## config.mk

```make
export PLATFORM = ihp-sg13g2
export DESIGN_NAME = apb_master_arb_ctrl
export DESIGN_NICKNAME = d
export VERILOG_FILES = /design/src/rtl/apb_master_arb_ctrl.sv
export SDC_FILE = /design/constraint.sdc
export NUM_CORES = 1
export LEC_CHECK = 0
export ABC_AREA = 0
export BUFFER_PORTS_ARGS = -buffer_cell sg13g2_buf_2
export CAP_MARGIN = 20
export CORE_MARGIN = 30
export CORE_UTILIZATION = 51
export DETAILED_ROUTE_END_ITERATION = 8
export PLACE_DENSITY = 0.93
export SYNTH_ARGS = -nofsm -noshare
export SYNTH_HDL_FRONTEND = slang
export SYNTH_SLANG_ARGS = --single-unit
```

## constraint.sdc

```tcl
create_clock -name pclk -period 2 [get_ports pclk]
set_input_delay 0.3 -clock pclk [delete_from_list [all_inputs] [get_ports pclk]]
set_output_delay 0.3 -clock pclk [all_outputs]
set_load 0.05 [all_outputs]
```

## src/rtl/apb_master_arb_ctrl.sv

```systemverilog
// APB master controller: round-robin arbitration over NUM_REQ requesters, address
// decode to one-hot PSELx, IDLE/SETUP/ACCESS sequencing with wait-state timeout.
module apb_master_arb_ctrl #(
    parameter int NUM_REQ       = 4,
    parameter int ADDRESS_WIDTH = 32,
    parameter int DATA_WIDTH    = 32,
    parameter int NO_OF_SLAVES  = 16,
    parameter int SLV_SEL_LSB   = 28,
    parameter int TIMEOUT       = 16
) (
    input  logic                              pclk,
    input  logic                              preset_n,
    input  logic [NUM_REQ-1:0]                req_valid,
    output logic [NUM_REQ-1:0]                req_ready,
    input  logic [NUM_REQ*ADDRESS_WIDTH-1:0]  req_addr,
    input  logic [NUM_REQ-1:0]                req_write,
    input  logic [NUM_REQ*DATA_WIDTH-1:0]     req_wdata,
    input  logic [NUM_REQ*(DATA_WIDTH/8)-1:0] req_strb,
    input  logic [NUM_REQ*3-1:0]              req_prot,
    output logic                              rsp_valid,
    output logic [2:0]                        rsp_id,
    output logic [DATA_WIDTH-1:0]             rsp_rdata,
    output logic                              rsp_slverr,
    output logic                              rsp_decerr,
    output logic                              rsp_timeout,
    output logic [NO_OF_SLAVES-1:0]           pselx,
    output logic                              penable,
    output logic                              pwrite,
    output logic [ADDRESS_WIDTH-1:0]          paddr,
    output logic [DATA_WIDTH-1:0]             pwdata,
    output logic [DATA_WIDTH/8-1:0]           pstrb,
    output logic [2:0]                        pprot,
    input  logic [DATA_WIDTH-1:0]             prdata,
    input  logic                              pready,
    input  logic                              pslverr,
    output logic [1:0]                        state
);
    localparam int STRB_W = DATA_WIDTH / 8;
    localparam int CNT_W  = (TIMEOUT > 1) ? $clog2(TIMEOUT + 1) : 1;

    typedef enum logic [1:0] {
        IDLE_S   = 2'b00,
        SETUP_S  = 2'b01,
        ACCESS_S = 2'b10,
        DECERR_S = 2'b11
    } op_state_e;

    op_state_e                 st_q, st_d;
    logic [2:0]                last_q, last_d;
    logic [CNT_W-1:0]          cnt_q, cnt_d;
    logic [NO_OF_SLAVES-1:0]   pselx_q, pselx_d;
    logic                      penable_q, penable_d;
    logic                      pwrite_q, pwrite_d;
    logic [ADDRESS_WIDTH-1:0]  paddr_q, paddr_d;
    logic [DATA_WIDTH-1:0]     pwdata_q, pwdata_d;
    logic [STRB_W-1:0]         pstrb_q, pstrb_d;
    logic [2:0]                pprot_q, pprot_d;
    logic                      rsp_valid_q, rsp_valid_d;
    logic [2:0]                rsp_id_q, rsp_id_d;
    logic [DATA_WIDTH-1:0]     rsp_rdata_q, rsp_rdata_d;
    logic                      rsp_slverr_q, rsp_slverr_d;
    logic                      rsp_decerr_q, rsp_decerr_d;
    logic                      rsp_timeout_q, rsp_timeout_d;

    logic [7:0]                req_valid_pad;
    logic [3:0]                rr_idx;
    logic                      grant_vld;
    logic [2:0]                grant_idx;
    logic [ADDRESS_WIDTH-1:0]  g_addr;
    logic                      g_write;
    logic [DATA_WIDTH-1:0]     g_wdata;
    logic [STRB_W-1:0]         g_strb;
    logic [2:0]                g_prot;
    logic [3:0]                g_slv;
    logic                      dec_ok;
    logic                      tmo_fire, done, arb_en;

    assign req_valid_pad = 8'(req_valid);

    always_comb begin
        tmo_fire = (TIMEOUT > 0) && (st_q == ACCESS_S) && !pready
                   && (cnt_q == CNT_W'(TIMEOUT - 1));
        done     = (st_q == ACCESS_S) && (pready || tmo_fire);
        arb_en   = (st_q == IDLE_S) || done;
    end

    // Search starts one past the last grant so the previous winner is lowest priority
    always_comb begin
        grant_vld = 1'b0;
        grant_idx = '0;
        rr_idx    = '0;
        for (int k = 1; k <= NUM_REQ; k++) begin
            rr_idx = {1'b0, last_q} + 4'(k);
            if (rr_idx >= 4'(NUM_REQ))
                rr_idx = rr_idx - 4'(NUM_REQ);
            if (arb_en && !grant_vld && req_valid_pad[rr_idx[2:0]]) begin
                grant_vld = 1'b1;
                grant_idx = rr_idx[2:0];
            end
        end
    end

    always_comb begin
        req_ready = '0;
        g_addr    = '0;
        g_write   = 1'b0;
        g_wdata   = '0;
        g_strb    = '0;
        g_prot    = '0;
        for (int i = 0; i < NUM_REQ; i++) begin
            if (grant_idx == 3'(i)) begin
                g_addr       = req_addr[i*ADDRESS_WIDTH +: ADDRESS_WIDTH];
                g_write      = req_write[i];
                g_wdata      = req_wdata[i*DATA_WIDTH +: DATA_WIDTH];
                g_strb       = req_strb[i*STRB_W +: STRB_W];
                g_prot       = req_prot[i*3 +: 3];
                req_ready[i] = grant_vld;
            end
        end
        g_slv  = g_addr[SLV_SEL_LSB +: 4];
        dec_ok = int'(g_slv) < NO_OF_SLAVES;
    end

    always_comb begin
        st_d          = st_q;
        last_d        = last_q;
        cnt_d         = cnt_q;
        pselx_d       = pselx_q;
        penable_d     = penable_q;
        pwrite_d      = pwrite_q;
        paddr_d       = paddr_q;
        pwdata_d      = pwdata_q;
        pstrb_d       = pstrb_q;
        pprot_d       = pprot_q;
        rsp_valid_d   = 1'b0;
        rsp_id_d      = '0;
        rsp_rdata_d   = '0;
        rsp_slverr_d  = 1'b0;
        rsp_decerr_d  = 1'b0;
        rsp_timeout_d = 1'b0;
        case (st_q)
            SETUP_S: begin
                penable_d = 1'b1;
                cnt_d     = '0;
                st_d      = ACCESS_S;
            end
            ACCESS_S: begin
                if (done) begin
                    rsp_valid_d = 1'b1;
                    rsp_id_d    = last_q;
                    if (tmo_fire) begin
                        rsp_slverr_d  = 1'b1;
                        rsp_timeout_d = 1'b1;
                    end else begin
                        rsp_slverr_d = pslverr;
                        rsp_rdata_d  = (!pwrite_q && !pslverr) ? prdata : '0;
                    end
                    pselx_d   = '0;
                    penable_d = 1'b0;
                    st_d      = IDLE_S;
                end else begin
                    cnt_d = cnt_q + CNT_W'(1);
                end
            end
            DECERR_S: begin
                rsp_valid_d  = 1'b1;
                rsp_id_d     = last_q;
                rsp_slverr_d = 1'b1;
                rsp_decerr_d = 1'b1;
                st_d         = IDLE_S;
            end
            default: ;
        endcase
        // A grant overrides the completion path, giving back-to-back SETUP
        if (grant_vld) begin
            last_d    = grant_idx;
            penable_d = 1'b0;
            if (dec_ok) begin
                st_d     = SETUP_S;
                pselx_d  = NO_OF_SLAVES'(1) << g_slv;
                paddr_d  = g_addr;
                pwrite_d = g_write;
                pwdata_d = g_write ? g_wdata : '0;
                pstrb_d  = g_write ? g_strb : '0;
                pprot_d  = g_prot;
            end else begin
                st_d    = DECERR_S;
                pselx_d = '0;
            end
        end
    end

    always_ff @(posedge pclk or negedge preset_n) begin
        if (!preset_n) begin
            st_q          <= IDLE_S;
            last_q        <= 3'(NUM_REQ - 1);
            cnt_q         <= '0;
            pselx_q       <= '0;
            penable_q     <= 1'b0;
            pwrite_q      <= 1'b0;
            paddr_q       <= '0;
            pwdata_q      <= '0;
            pstrb_q       <= '0;
            pprot_q       <= '0;
            rsp_valid_q   <= 1'b0;
            rsp_id_q      <= '0;
            rsp_rdata_q   <= '0;
            rsp_slverr_q  <= 1'b0;
            rsp_decerr_q  <= 1'b0;
            rsp_timeout_q <= 1'b0;
        end else begin
            st_q          <= st_d;
            last_q        <= last_d;
            cnt_q         <= cnt_d;
            pselx_q       <= pselx_d;
            penable_q     <= penable_d;
            pwrite_q      <= pwrite_d;
            paddr_q       <= paddr_d;
            pwdata_q      <= pwdata_d;
            pstrb_q       <= pstrb_d;
            pprot_q       <= pprot_d;
            rsp_valid_q   <= rsp_valid_d;
            rsp_id_q      <= rsp_id_d;
            rsp_rdata_q   <= rsp_rdata_d;
            rsp_slverr_q  <= rsp_slverr_d;
            rsp_decerr_q  <= rsp_decerr_d;
            rsp_timeout_q <= rsp_timeout_d;
        end
    end

    assign pselx       = pselx_q;
    assign penable     = penable_q;
    assign pwrite      = pwrite_q;
    assign paddr       = paddr_q;
    assign pwdata      = pwdata_q;
    assign pstrb       = pstrb_q;
    assign pprot       = pprot_q;
    assign rsp_valid   = rsp_valid_q;
    assign rsp_id      = rsp_id_q;
    assign rsp_rdata   = rsp_rdata_q;
    assign rsp_slverr  = rsp_slverr_q;
    assign rsp_decerr  = rsp_decerr_q;
    assign rsp_timeout = rsp_timeout_q;
    // The decode-error hold cycle is invisible on the state port
    assign state       = (st_q == DECERR_S) ? 2'b00 : st_q;

endmodule
```

==> results.toml, run 1 <==
[timing]
finalHoldViolCount = 0
timing.fmax_mhz = 484.3
maxSlewHeadroom_pct = 76.54
fin_crit_sh_pct = 103.2
fin_crit_ns = 2.065
setup_viol = 7
slew_violations = 0
rsz0062_at_grt = "yes"
worst_pin_slew_ns = 0.5883
fin_worst_skew_ns = 0.02583
drv_fanout = 1
setup_ws_ns = -0.06476

[routing]
drc = 0
avgViaCountPerCell = 7.667
drt_iter0_drc = 2004
vias = 13188
wl_per_cell_um = 45.46
routed_wl_mm = 78.18
drt_first_pass_iters = 5
ant_nets = 0

[die]
io_pins = 462
start_util_pct = 52.18
die_area_mm2 = 0.06192
core_mm2 = 0.03485
die_h_um = 248.8
tap_cells = 0
dieWidth_um = 248.8
num_rows = 49

[grt]
antenna_found_initial = 0
grt_max_degree = 17
grt_pass1_wl_mm = 105.8
gr-total-overflow = 0
track_usage_pct = 15.58
grt_pass1_vias = 12100

[synth]
synth_area_leader_cell = "dfrbpq_1"
synthesis.nets = 1404
yosysSeqAreaShare_pct = 36.64
synth_area_leaders = "dfrbpq_1 37%, mux4_1 15%, a221oi_1 12%"
synth_cell_type_count = 32
yosysWarnings = 1
postSynthCellCount = 1076
synth_top_area_share_pct = 36.64
synthTopCellsByCount = "161 x inv_1, 153 x a221oi_1, 136 x dfrbpq_1"
yosys_register_bits = 136
synth_ff_type = "dfrbpq_1"
synth.most_common_cell = "inv_1"
synthesis.area_mm2 = 0.01819
syn_area_per_cell_um2 = 16.90

[min_path]
holdPathStages = 2
min_to = "rsp_rdata[8]"
hold_class = "in2reg"
hold_start = "prdata[8]"

[layout]
fin_cells = 1720
antenna_cells = 0
fin_nets = 2042
syn2layout_area_growth_pct = 39.96
drive_above_1_share_pct = 36.69

[clocking]
cts_buffers = 49
clock_sink_count = 136
tritoncts = "done"
clock_latency_ns = 0.39
clockRootBuffer = "buf_8"
path_clk_slew_ns = 0.03
h-tree-depth = 5
clockBufferDepth = 3

[power]
power.total_mw = 20.07
p_per_area_mw_per_mm2 = 788.6
vdd_drop_max_mv = 15.88
p_leak_nw = 821.7

[status]
status = "finished with violations"
violations = "fanout limit, setup timing"

[placement]
dp_cells = 1645
gp_congestion = 0.6845
place_ws_ns = -0.1846
dpl.hpwl_mm = 59.86
numPortBuffers = 460

[critical_path]
rr_startpoint = "st_q[0]"
cp.arrival_ns = 1.76
required_ns = 1.70
startpoint_type = "flip-flop"
reg2reg_depth = 11
r2r-end = "pselx[7]"
path_max_fanout = 8
end_kind = "primary output"
reg2reg_setup_slack_ns = -0.02
path_class = "reg2out"

[run]
cap_violations = 0
-- flip-flops by register name, summed over array words and instances, names as in the netlist, 2 cells and up --
name       cells
cnt_q          5
pselx         16
rsp_id         2
rsp_rdata     32
st_q           2
paddr         32
pprot          3
pwdata        32
last_q         2
pstrb          4
-- layer usage --
layer   vias to the layer above  GRT usage (%)  wire length [um]
Metal3                     1283          21.21             30400
Metal5                        -        0.03362               158
Metal2                     6367          40.19             36940
Metal1                     5506              -                 -
Metal4                       32          3.254             10690
-- logic make-up after synthesis --
| group | after synthesis | synth area share (%) |
|---|---|---|
| mux | 144 | 22.05 |
| compound gates | 216 | 15.90 |
| simple gates | 301 | 14.97 |
| buf+inv | 275 | 10.17 |
| flops | 136 | 36.64 |
| xor+xnor | 3 | 0.2395 |
| other cells | 1 | 0.03991 |
-- metrics by stage --
stage	utilization (%)	instance area (um^2)	setup TNS [ns]	hold WS, ns
after floorplan	-	18190	-0.02588	0.2697
after global placement	67.13	23400	-0.3213	0.2917
after detailed placement	67.18	23410	-2.379	0.2978
after CTS	72.05	25110	0	0.01492
after global routing	73.03	25450	-0.7344	0.02135
final	73.03	25450	-0.1408	0.06164
-- power breakdown --
group          internal [mW]  switching [mW]
Combinational           4.78            6.29
Clock                   2.38            1.18
Sequential              5.05           0.388
-- timing repair --
item                                    4_1_cts  5_1_grt
endpoints found under the hold margin         0        0
pin swaps                                     3       17
endpoints found under the setup margin       37       61
hold buffers                                  0        0
setup buffers                                 8       11
gates resized for setup                      19       43
-- cell type report --
class                   count  area, um^2
clock buffers              49        1504
clock inverters             8       43.55
fillers                  1420        9399
inverters                 161       876.4
multi-input cells         664        9923
flip-flops and latches    136        6670
tie cells                   1       7.258
repair buffers            701        6428
-- worst max-delay path by stage --
stage | start | end | depth (start not counted)
4_1_cts | cnt_q[2] | pwdata[1] | 13
5_1_grt | cnt_q[0] | req_ready[3] | 7
6_report | st_q[0] | req_ready[3] | 7
2_1_floorplan | req_valid[0] | req_ready[0] | 8
3_3_place_gp | req_valid[0] | pwdata[19] | 10
3_5_place_dp | req_valid[3] | pwdata[23] | 13
-- cell usage in the layout (no fill, tap or decap), drive strengths merged --
master / netlist / final
buf: 114 / 750
inv: 161 / 169
a221oi: 153 / 153
dfrbpq: 136 / 136
nor3: 83 / 83
mux2: 74 / 74
mux4: 70 / 70
nor2: 61 / 61
and2: 58 / 58
nor4: 41 / 41
a21o: 23 / 23
o21ai: 21 / 21
nand2b: 13 / 13
a21oi: 13 / 13
nand2: 10 / 10
nor2b: 9 / 9
or2: 8 / 8
nand3: 8 / 8
a22oi: 6 / 6
nand4: 3 / 3
and4: 3 / 3
and3: 3 / 3
xor2: 2 / 2
or4: 1 / 1
xnor2: 1 / 1
tielo: 1 / 1
-- critical path, cell delays in order (launching register included) --
cell and delay (ns):
dfrbpq_2 0.22, nor2_1 0.17, a22oi_1 0.14, buf_2 0.12
or4_2 0.25, buf_2 0.18, nor3_2 0.14, buf_4 0.17
(Power assumes the default switching activity.)
==> run 2, diff against run 1 <==
- CTS_BUF_LIST: not set -> sg13g2_buf_16
- PLACE_DENSITY: 0.93 -> 0.83
==> run 2 against run 1 <==
  * The run still ends with fanout limit, setup timing unresolved
  * Register-to-register slack hardly changed
  * Highest routed layer unchanged
  * Clock power is 37% higher
  * Design area is 2.9% higher
  * Worst setup slack better by 0.054 ns
  * Flip-flop and latch count stayed put
==> results.toml, run 2 (synthesis results as in run 1) <==
[routing]
ant_nets = 0
wl_per_cell_um = 43.16
avgViaCountPerCell = 7.230
drt_iter0_drc = 1497
drc = 0
vias = 12450
routed_wl_mm = 74.32
drt_first_pass_iters = 5

[grt]
track_usage_pct = 15.01
antenna_found_initial = 0
metal4_usage_pct = 1.645
grt_use_metal2_pct = 38.25
grt_max_degree = 17
gr-total-overflow = 0
grt_pass1_vias = 11784
use_metal3_pct = 22.00
grt_pass1_wl_mm = 102.0
grt.busiest_layer = "Metal2"

[die]
die_h_um = 248.8
num_rows = 49
core_mm2 = 0.03485
tap_cells = 0
start_util_pct = 52.18
io_pins = 462
dieWidth_um = 248.8
die_area_mm2 = 0.06192

[layout]
final_common_cell = "buf_2"
syn2layout_area_growth_pct = 43.98
final_area_mm2 = 0.02618
antenna_cells = 0
final_util_pct = 75.13
fillerInstances = 1410
layout_common_cells = "500 x buf_2, 168 x inv_1, 155 x buf_1, 153 x a221oi_1, 133 x dfrbpq_1"
drive_above_1_share_pct = 36.06
fin_nets = 2044

[power]
p_leak_nw = 786.8
vdd_drop_max_mv = 10.99
power.total_mw = 21.22
p_per_area_mw_per_mm2 = 810.3

[critical_path]
cp.arrival_ns = 2.17
path_max_fanout = 7
path_class = "reg2reg"
startpoint_type = "flip-flop"
end_kind = "flip-flop"
required_ns = 2.16

[clocking]
clock_sink_count = 136
clockRootBuffer = "buf_16"
path_clk_slew_ns = 0.02
h-tree-depth = 5
clockBufferDepth = 3
clock_latency_ns = 0.29
cts_buffers = 49
tritoncts = "done"

[timing]
fin_crit_sh_pct = 100.6
fin_crit_ns = 2.011
drv_fanout = 1
finalHoldViolCount = 0
fin_worst_skew_ns = 0.01285
slew_violations = 0
setup_viol = 5
maxSlewHeadroom_pct = 80.19
worst_pin_slew_ns = 0.4967
setup_ws_ns = -0.01117
timing.fmax_mhz = 497.2

[placement]
place_area_mm2 = 0.02358
gp_congestion = 0.6952
dpl.hpwl_mm = 57.04
numPortBuffers = 460
place_ws_ns = -0.05788

[min_path]
hold_class = "in2reg"

[status]
violations = "fanout limit, setup timing"
status = "finished with violations"

[run]
cap_violations = 0
## run 2: changes by cell type in the layout (fill, tap and decap cells not counted), sizes merged
| cell | previous run | this run |
|---|---|---|
| buf | 750 | 752 |
## run 2: final timing paths
kind / from / end / slack (ns) / cells after the start
min reg2reg: cnt_q[4] / rsp_timeout / 0.30 / 1
max reg2reg: cnt_q[3] / pwdata[18] / -0.01 / 11
min in group asynchronous: preset_n / pwdata[5] / 0.34 / 1
max in group asynchronous: preset_n / paddr[23] / 1.02 / 3
max: cnt_q[3] / pwdata[18] / -0.01 / 11
min: prdata[11] / rsp_rdata[11] / 0.16 / 2
## run 2: per-layer routing
| metal | wire [um] | share of wire (%) |
|---|---|---|
| Metal2 | 36350 | 49 |
| Metal3 | 31060 | 42 |
| Metal4 | 6835 | 9.2 |
| Metal5 | 70 | 0.094 |
## run 2: final cells by class
type | instances | area [um^2] | area share (%)
sequential | 136 | 6668 | 25.47
tie | 1 | 7.258 | 0.02772
timing repair buffer | 703 | 6570 | 25.09
multi-input combinational | 664 | 9794 | 37.41
clock inverter | 8 | 43.55 | 0.1663
clock buffer | 49 | 2223 | 8.489
inverter | 161 | 878.2 | 3.354
## run 2: metrics by stage
step	cells	TNS (ns)	hold slack [ns]
CTS	1711	0	0.1291
global route	1722	-1.226	0.1185
global placement	1649	-0.1222	0.2886
finish	1722	-0.02572	0.1610
floorplan	1076	-0.02588	0.2697
detailed placement	1649	-1.069	0.3004
## run 2: power breakdown
group	total (mW)	internal, mW	switching, mW
clock network	4.90	3.56	1.35
registers	5.41	5.05	0.358
logic	10.9	4.81	6.09
## run 2: repair_timing
action	4_1_cts	5_1_grt
pin swaps	3	11
setup buffers	5	11
endpoints found under the setup margin	14	69
hold buffers	0	0
gates resized for setup	9	29
## run 2: critical path, cell delays in order (launching register included)
cell and delay, ns:
dfrbpq_1 0.20, and4_1 0.20, a22oi_1 0.10, buf_2 0.13, or4_1 0.23, buf_2 0.12
mux2_1 0.15, o21ai_1 0.13, buf_4 0.14, buf_1 0.09, nor4_1 0.24, mux2_1 0.16
==> run 3, diff against run 2 <==
- ABC_AREA: 0 -> 1
- CORE_UTILIZATION: 51 -> 47
- PLACE_DENSITY: 0.83 -> 0.94
==> run 3 against run 2 <==
  * The flow still finishes with violations (fanout limit, setup timing)
  * Flip-flop and latch count unchanged
  * Critical path depth rose by 15
  * Clock skew is 0.0029 ns higher
  * Register-to-register slack worse by 0.52 ns
  * Largest cell class is now non-clock buffers
==> results.toml, run 3 <==
[timing]
setup_ws_ns = -0.5348
setup_viol = 95
fin_crit_ns = 2.535
fin_worst_skew_ns = 0.01572
slew_violations = 0
finalHoldViolCount = 0
fin_crit_sh_pct = 126.7
rsz0062_at_grt = "yes"
worst_pin_slew_ns = 0.3574
timing.fmax_mhz = 394.5
drv_fanout = 1
maxSlewHeadroom_pct = 85.75

[critical_path]
path_max_fanout = 2
critical_path_buf_inv_count = 22
path_class = "reg2reg"
timing.critical_path.max_delay_family = "buffers and inverters"
slowest_delay_ns = 0.21
required_ns = 2.15
startpoint_type = "flip-flop"
crit_path_top_delay_cell = "dfrbpq_1"
crit_top_cell = "buf_1"
end_kind = "flip-flop"
cp.arrival_ns = 2.69

[routing]
vias = 11013
wl_per_cell_um = 44.03
avgViaCountPerCell = 6.883
drt_iter0_drc = 1529
ant_nets = 0
drc = 0
drt_first_pass_iters = 5
routed_wl_mm = 70.44

[clocking]
tritoncts = "done"
clockRootBuffer = "buf_16"
path_clk_slew_ns = 0.02
clock_sink_count = 136
clock_latency_ns = 0.29
h-tree-depth = 5
holdBufCountCts = 0
cts_buffers = 49
clockBufferDepth = 3

[synth]
yosysWarnings = 1
synth_ff_type = "dfrbpq_1"
yosys_register_bits = 136
synthesis.nets = 1205
postSynthCellCount = 877
synth.most_common_cell = "nand2_1"
synthTopCellsByCount = "220 x nand2_1, 136 x dfrbpq_1, 127 x a22oi_1"
synth_cell_type_count = 29
synth_top_area_share_pct = 50.15
synthesis.area_mm2 = 0.01329
syn_area_per_cell_um2 = 15.15
synth_area_leaders = "dfrbpq_1 50%, nand2_1 12%, a22oi_1 10%"
synth_area_leader_cell = "dfrbpq_1"
yosysSeqAreaShare_pct = 50.15

[die]
dieWidth_um = 228.2
die_h_um = 228.2
io_pins = 462
core_mm2 = 0.02786
num_rows = 44
die_area_mm2 = 0.05206
start_util_pct = 47.70
tap_cells = 0

[grt]
grt_max_degree = 17
grt_pass1_vias = 9816
gr-total-overflow = 0
antenna_found_initial = 0
track_usage_pct = 15.83
grt_pass1_wl_mm = 87.48

[layout]
layout_common_cells = "497 x buf_2, 184 x nand2_1, 162 x buf_1, 130 x dfrbpq_1, 127 x a22oi_1"
syn2layout_area_growth_pct = 70.80
final_common_cell = "buf_2"
final_util_pct = 81.47
antenna_cells = 0
fillerInstances = 835
fin_nets = 1922
drive_above_1_share_pct = 47.25

[placement]
gp_congestion = 0.6460
dpl.hpwl_mm = 44.05
numPortBuffers = 460

[status]
status = "finished with violations"
violations = "fanout limit, setup timing"

[min_path]
hold_class = "in2reg"

[run]
cap_violations = 0
-- run 3: cell count changes after synthesis, sizes merged, moves of 54 or more --
cell    change
nand2     +249
a221oi    -152
and2       -57
mux4       -70
a22oi     +121
mux2       -74
buf        -54
inv        -92
-- run 3: path summary, 6_finish.rpt --
kind,start,end,slack (ns),depth (start not counted)
setup / recovery,cnt_q[3],cnt_q[3],-0.53,26
hold / removal,prdata[1],rsp_rdata[1],0.17,3
setup reg to reg,cnt_q[3],cnt_q[3],-0.53,26
hold reg to reg,pwdata[2],pwdata[2],0.29,2
max in group asynchronous,preset_n,rsp_rdata[25],0.88,4
min in group asynchronous,preset_n,pwdata[6],0.32,1
-- run 3: tightest hold or removal path, delay by kind of cell --
family | cells | cell delay, ns
buffers and inverters | 2 | 0.09
and+or+nand+nor | 1 | 0.03
-- run 3: per-layer routing --
layer | share of wire [%] | wire [um] | GRT usage [%] | vias to the layer above
Metal5 | 0.36 | 256 | 0 | -
Metal4 | 17 | 11870 | 4.136 | 50
Metal3 | 38 | 27050 | 21.90 | 1250
Metal2 | 44 | 31260 | 39.70 | 5214
Metal1 | - | - | - | 4499
-- run 3: cell families after synthesis --
| family | share of synthesized area, % |
|---|---|
| and+or+nand+nor | 26.36 |
| AOI/OAI and AO/OA | 14.54 |
| DFF | 50.15 |
| buffers and inverters | 8.795 |
| xor gates and xnor gates | 0.1093 |
| other | 0.05463 |
-- run 3: metrics by stage --
stage / setup WS, ns / cell area (um^2) / setup TNS [ns] / hold slack [ns] / std cells
after floorplan: 0.08069 / 13290 / 0 / 0.2668 / 877
after global placement: -0.03225 / 18250 / -0.5105 / 0.2812 / 1427
after detailed placement: -0.1266 / 18280 / -6.557 / 0.2852 / 1431
after CTS: -0.1307 / 21690 / -4.539 / 0.1265 / 1544
after global routing: -0.5669 / 22700 / -37.53 / 0.1547 / 1600
final: -0.5348 / 22700 / -28.51 / 0.1659 / 1600
-- run 3: layout make-up --
| type | count | area (um^2) | share of cell area, % |
|---|---|---|---|
| clock buffer | 49 | 2223 | 9.791 |
| clock inverter | 8 | 43.55 | 0.1918 |
| inverter | 69 | 406.4 | 1.790 |
| multi-input combinational | 611 | 5759 | 25.37 |
| sequential | 136 | 6673 | 29.40 |
| tie | 1 | 7.258 | 0.03197 |
| timing repair buffer | 726 | 7588 | 33.43 |
-- run 3: what timing repair did --
action / in CTS / in global routing
pin swaps: 50 / 63
setup endpoints to repair: 89 / 93
resized for setup: 115 / 87
setup buffers: 57 / 64
Power of run 3 is left out: the tool's default activity adds up to more than one toggle a clock period on the data nets, which glitch-free logic cannot reach.
